===== src/rtl/serial_adder_sequencer.sv =====
// Bit-serial sequencer driving a single pulse-clocked one-bit full adder.
// Issues one bit per ADD_LATENCY+1 cycles, rippling the carry through the adder.
module serial_adder_sequencer #(
    parameter int WIDTH       = 8,
    parameter int ADD_LATENCY = 3
) (
    input  logic             clk,
    input  logic             rst_n,
    input  logic             in_valid,
    output logic             in_ready,
    input  logic [WIDTH-1:0] in_a,
    input  logic [WIDTH-1:0] in_b,
    input  logic             in_cin,
    output logic             add_a,
    output logic             add_b,
    output logic             add_cin,
    output logic             add_issue,
    input  logic             add_sum,
    input  logic             add_cout,
    output logic             out_valid,
    input  logic             out_ready,
    output logic [WIDTH-1:0] out_sum,
    output logic             out_cout,
    output logic             busy,
    output logic             protocol_err
);

    localparam int IDX_W = (WIDTH > 1) ? $clog2(WIDTH) : 1;
    localparam int CNT_W = (ADD_LATENCY > 1) ? $clog2(ADD_LATENCY) : 1;

    typedef enum logic [2:0] {IDLE, ISSUE, WAIT, CAPTURE, DONE} state_t;

    state_t             state;
    state_t             next_state;
    logic [WIDTH-1:0]   op_a;
    logic [WIDTH-1:0]   op_b;
    logic               carry;
    logic [IDX_W-1:0]   idx;
    logic [CNT_W-1:0]   cnt;
    logic               last_bit;

    assign last_bit = (idx == IDX_W'(WIDTH - 1));

    always_ff @(posedge clk or negedge rst_n) begin
        if (!rst_n) begin
            state <= IDLE;
        end else begin
            state <= next_state;
        end
    end

    always_comb begin
        next_state = state;
        case (state)
            IDLE:    if (in_valid) next_state = ISSUE;
            ISSUE:   next_state = (ADD_LATENCY == 1) ? CAPTURE : WAIT;
            WAIT:    if (cnt == CNT_W'(1)) next_state = CAPTURE;
            CAPTURE: next_state = last_bit ? DONE : ISSUE;
            DONE:    if (out_ready) next_state = IDLE;
            default: next_state = IDLE;
        endcase
    end

    // Operands only need to be valid while busy, so they carry no reset.
    always_ff @(posedge clk) begin
        if (state == IDLE && in_valid) begin
            op_a <= in_a;
            op_b <= in_b;
        end
    end

    always_ff @(posedge clk or negedge rst_n) begin
        if (!rst_n) begin
            idx          <= '0;
            cnt          <= '0;
            carry        <= 1'b0;
            out_sum      <= '0;
            out_cout     <= 1'b0;
            protocol_err <= 1'b0;
        end else begin
            // Adder outputs are only legal in the capture slot.
            if ((add_sum || add_cout) && state != CAPTURE) begin
                protocol_err <= 1'b1;
            end
            case (state)
                IDLE: begin
                    if (in_valid) begin
                        idx      <= '0;
                        carry    <= in_cin;
                        out_sum  <= '0;
                        out_cout <= 1'b0;
                    end
                end
                ISSUE: cnt <= CNT_W'(ADD_LATENCY - 1);
                WAIT:  cnt <= cnt - CNT_W'(1);
                CAPTURE: begin
                    out_sum[idx] <= add_sum;
                    carry        <= add_cout;
                    if (last_bit) begin
                        out_cout <= add_cout;
                    end else begin
                        idx <= idx + IDX_W'(1);
                    end
                end
                default: ;
            endcase
        end
    end

    // Pulses decode straight from state so they drop as soon as reset asserts.
    assign in_ready  = (state == IDLE);
    assign busy      = (state != IDLE);
    assign out_valid = (state == DONE);
    assign add_issue = (state == ISSUE);
    assign add_a     = add_issue & op_a[idx];
    assign add_b     = add_issue & op_b[idx];
    assign add_cin   = add_issue & carry;

endmodule


===== config.mk =====
export PLATFORM = ihp-sg13g2
export DESIGN_NAME = serial_adder_sequencer
export DESIGN_NICKNAME = d
export VERILOG_FILES = /design/src/rtl/serial_adder_sequencer.sv
export SDC_FILE = /design/constraint.sdc
export NUM_CORES = 1
export LEC_CHECK = 0
export BUFFER_PORTS_ARGS = -buffer_cell sg13g2_buf_4
export CAP_MARGIN = 10
export CORE_AREA = 18 18 103 106
export DETAILED_ROUTE_END_ITERATION = 8
export DIE_AREA = 0 0 121 124
export PLACE_DENSITY_LB_ADDON = 0.05
export SLEW_MARGIN = 20
export SYNTH_ARGS = -nofsm -noshare
export SYNTH_HDL_FRONTEND = slang
export SYNTH_SLANG_ARGS = --single-unit

===== constraint.sdc =====
create_clock -name clk -period 1 [get_ports clk]
set_clock_uncertainty 0.05 [all_clocks]
set_input_delay 0.2 -clock clk [delete_from_list [all_inputs] [get_ports clk]]
set_output_delay 0.2 -clock clk [all_outputs]
set_load 0.02 [all_outputs]

# Word level (Yosys, flattened, before mapping)
# Cells that the tools add are included.
word_totals:
  ff_bits: 35
  latchBits: 0
  ram_bits: 0
  rom_bits: 0
  input_bits: 23
  output_inout_bits: 17
  wordCells: 63
  memories: 0
classes:
  n_addsub: 2
  multipliers: 0
  div: 0
  order_cmp: 2
  eq_ne: 12
  shift: 0
  n_mux: 23
  n_bitwise: 3
  n_reduce_logical: 12
ops:
  columns: ["operator", "n"]
  rows:
  - ["two-way mux 3 bit", 6]
  - ["one-hot mux 8 bit (2 select lines)", 1]
  - ["one-hot mux 3 bit (5 select lines)", 1]
  - ["AND reduction 3 bit", 3]
  - ["bitwise mux 8 bit", 1]
  - ["two-way mux 8 bit", 1]
  - ["!= test 2 bit (second input constant)", 4]
  - ["binary-select mux 1 bit (select 3 bit)", 2]
  - ["== test 3 x 2 -> 1 bit (second input constant)", 2]
  - ["== test 3 bit (second input constant)", 2]
  - ["two-way mux 1 bit", 6]
  - ["one-hot mux 3 bit (2 select lines)", 1]
  - ["less-than comparator 3 x 4 -> 1 bit (second input constant)", 1]
  - ["one-hot mux 1 bit (2 select lines)", 2]
  - ["one-hot mux 2 bit (2 select lines)", 1]
  - ["nonzero test 2 bit", 2]
  - ["adder 3 x 1 -> 3 bit (second input constant)", 1]
  - ["bitwise AND 1 bit", 3]
  - ["demux 1 bit (select 3 bit)", 1]
  - ["== test 3 x 1 -> 1 bit (second input constant)", 1]
  - ["greater-or-equal comparator 3 x 1 -> 1 bit (second input constant)", 1]
  - ["logical AND 1 bit", 3]
  - ["zero test 3 bit", 1]
  - ["!= test 3 x 2 -> 1 bit (second input constant)", 1]
  - ["other kinds (6)", 6]

# Logic depth before layout (Yosys ltp)
logic_depth:
  word_depth: 6
  mapped_depth: 6
  depth_no_buf: 3

# Worst setup path before layout
# Ideal clock, no wire load.
synth_path:
  path_type: "reg-to-output"
  startpoint: "register idx[2]"
  endpoint: "output port add_a"
  arrival_time_ns: 0.788
  t_required_ns: 0.750
  path_slack_ns: -0.038
  path_stages_with_launch: 5
  path_buffers: 1
  cell_sequence: "dfrbpq_1 buf_8 mux2_1 mux4_1 and2_1"
synth_via:
  elab_chain_cells: 3
synth_lines:
  columns: ["element", "line_no", "source"]
  rows:
  - ["start, declared", "38", "logic [IDX_W-1:0] idx;"]
  - ["start signal, assigned", "102", "idx <= idx + IDX_W'(1);"]
  - ["binary-select mux 1 bit (select 3 bit)", "115", "assign add_a = add_issue & op_a[idx];"]
  - ["two-way mux 1 bit (not written as such)", "115", null]
  - ["bitwise AND 1 bit", "115", null]
  - ["end, declared", "14", "output logic add_a,"]
# No other way between the ends. The select of a mux whose other input is x is not followed.

# Final worst setup path
# Same ends and word-level chain as after synthesis.

==> results.md <==
* Port buffer count at 39
* DP HPWL at between 4000 and 5000 µm
* # IOs at 40
* Crit path buf inv count at 1
* Status: complete, but fails checks
* Die Ht at between 100 and 150 µm
* P per Cell Area at between 1000 and 1500 mW/mm²
* Final setup vio count at 15
* R2R depth at 10
* Power, Total at around 6.2 mW
* Dpl cell area at 0.00410 mm²
* CTS buffer count at 9
* Synth Area per Inst at between 20 and 25 µm²
* Final Cell Area at approximately 0.0046 mm²
* Starting density of the core at 47.0%
* Finished Core Util at between 60 and 70%
* Congestion Overflow GR at 0
* Nets at just under 300
* Fin crit period at between 1 and 1.5 ns
* Core outline area at 0.00734 mm²
* Crit-path leading delay family: multiplexers
* Cell row count at 23
* Worst slew pin tran at around 0.16 ns
* Clock buffer depth at 2
* Fraction of layout cells with a size suffix above 1 at 35.7%
* Syn-to-layout area delta at 33.1%
* Post-route setup TNS at -1.45 ns
* Sequential power share at between 40 and 50%
* Diodes inserted at 0
* Reg clk slew, reported paths at around 0.040 ns
* Hold-fix buffers, CTS at 0
* Final Cycle Share at 126%
* Final Non-Filler Cells at around 270
* Synth unique cells at 29
* Total of max-cap violations at 0
* Gpl congestion at 0.483
* Post-route DRC at 0
* Via density per instance at around 5.4
* Iteration count of the initial detailed-routing pass at 4
* Setup CP Type: reg -> out
* Yosys Warn Count at 1
* Sw frac at 26.2%
* Pin count of the biggest net entering global routing at 9
* Cell Chain, Critical Path: mux2_1, mux4_1, and2_1, buf_4
* WP depth at 4
* Place WS at -0.0340 ns
* First-pass GRT wire length at approximately 9400 µm
* Cells after DPL at around 240
* Fmax at between 0.7 and 0.8 GHz
* Max IR drop VDD at ~0.008 V
* Post-Syn Area at between 0.003 and 0.004 mm²
* DR iter-0 viols at 72
* Worst Path Arrival at about 1 ns
* Comb pwr share at about two fifths
* Yosys reg bits at 35
* Worst Path Required at between 0.7 and 0.8 ns
* Clk Latency, worst-skew pair at 0.22 ns
* CTS tree: done
* Clock H-tree levels at 3
* Final hold vios at 0
* Slew Limit Headroom at 93.5%
* Ys flop type: dfrbpq_1
* Synthesized instance count at 167
* Worst Setup Start Kind: flip-flop
* Fin worst setup slack at -0.262 ns
* Sequential-to-total area share from yosys stat at about 50%
* Root buf cell: buf_4
* Vias in the first global route at 1483
* Clk pwr share at 10.9%
* Switching Power at around 1.6 mW
* Antenna-violating nets left at 0
* Slowest cell on crit path: dfrbpq_2
* Die X at approximately 120 µm
* CTS sink cnt at 35
* Worst Setup End Kind: output port
* WL per Instance at around 23 µm
* Hold WS at about 0.12 ns
* Initial antenna violation count at 0
* Die area at 0.0150 mm²
* Violated checks: negative setup slack
* Crit-path max cell delay at ~0.25 ns
* Internal at 4.54 mW
* Max Slew Vio Count at 0
* Tot GR Track Use at 5.84%
* WL final at around 6100 µm
* Routed vias at 1441
* Crit-path max FO at 6
* RSZ-0062 raised after global routing: yes
* Hold/Removal Path Class: in -> async
* Pleak at just over 200 nW
* TAP cells at 0
* Fillers at approximately 380
* Max-fanout violation count at 0
[cells in the mapped netlist (2+ instances only)]
cell      instances  area [µm²]
a21oi_1          12         109
a221oi_1          2        29.0
a22oi_1           2        21.7
and2_1            5        45.4
buf_16            2        90.7
buf_4             3        43.5
buf_8             8         189
dfrbpq_1         35        1710
inv_1            17        92.5
mux2_1           28         508
mux4_1            3         114
nand2_1           5        36.3
nand2b_1          5        45.4
nor2_1            5        36.3
nor2b_1           2        18.1
nor3_1            4        36.3
nor3_2            3        49.0
nor4_1            2        21.8
o21ai_1          10        90.7
or2_1             5        45.4
[placed cells by master (no fill, tap or decap), types with 2 or more instances in the layout]
master,synthesis,final
or2_1,5,5
dfrbpq_2,0,5
mux4_1,3,3
dfrbpq_1,35,30
a21oi_1,12,12
tiehi,1,16
a22oi_1,2,2
nand2b_1,5,5
nor3_1,4,2
mux2_1,28,28
o21ai_1,10,10
nor2_2,1,4
buf_2,0,15
inv_2,0,2
nor2_1,5,2
nor2b_1,2,2
nor3_2,3,5
buf_8,8,13
inv_1,17,20
a221oi_1,2,2
buf_4,3,46
nand2_2,1,2
and2_1,5,4
buf_1,0,21
nor4_2,0,2
nand2_1,5,4
[cells by family (layout without fill, tap and decap cells)]
family                 after synthesis  count (layout)  synth area share, %
AO/OA/AOI/OAI                       27              27                 7.63
XOR/XNOR                             1               1                0.421
buffers and inverters               30             117                 12.0
flip-flops                          35              35                 49.7
multiplexers                        32              32                 18.6
other                                1              16                0.210
AND/OR/NAND/NOR                     41              41                 11.4
[what timing repair did]
action	CTS	global route
setup buffers	11	6
gates resized for setup	25	20
pin swaps	3	4
cloned	0	0
hold endpoints to repair	0	0
endpoints found under the setup margin	18	38
[final cells by class]
cell class,count,area [µm²],share of cell area (%)
Sequential cell,35,1720,37.5
Multi-Input combinational cell,101,1360,29.7
Timing Repair Buffer,86,1130,24.7
Clock buffer,9,131,2.85
Tie cell,16,116,2.53
Inverter,17,96.2,2.09
Clock inverter,5,27.2,0.593
[state kept, by name, indices dropped and copies added (netlist names)]
register      cells
state             3
protocol_err      1
out_cout          1
idx               3
carry             1
cnt               2
out_sum           8
op_b              8
op_a              8
[routing by layer]
metal   vias up  global-route usage (%)  share of wire (%)  wire [µm]
Metal5        -                       0                  0          0
Metal4        0                  0.0613                3.8        232
Metal3       42                    8.52                 40       2450
Metal2      612                    15.5                 56       3410
Metal1      787                       -                  -          -
[final timing paths]
kind	slack [ns]	to	from
worst max-delay path	-0.26	add_a	idx[2]
worst min-delay path	0.12	protocol_err	rst_n
worst max register to register	-0.12	cnt[0]	state[1]
worst min register to register	0.24	protocol_err	protocol_err
max in group asynchronous	0.57	carry	rst_n
min in group clk	0.12	op_a[1]	in_a[1]
[power groups by stage]
stage / Combinational (mW) / Clock [mW] / Sequential, mW
CTS: 2.35 / 0.686 / 3.01
global route: 2.69 / 0.753 / 3.07
finish: 2.48 / 0.669 / 3.01
detailed placement: 2.09 / 0 / 3.03
floorplan: 1.69 / 0 / 2.98
global placement: 2.06 / 0 / 3.02
[worst register-to-register path, stage by stage (launching register included)]
cell	delay, ns
dfrbpq_2	0.19
buf_2	0.08
buf_8	0.08
nor2_2	0.08
buf_1	0.09
buf_2	0.07
buf_2	0.07
buf_1	0.07
buf_1	0.08
o21ai_1	0.08
o21ai_1	0.05
No activity file was read; power rests on OpenSTA's default activity.
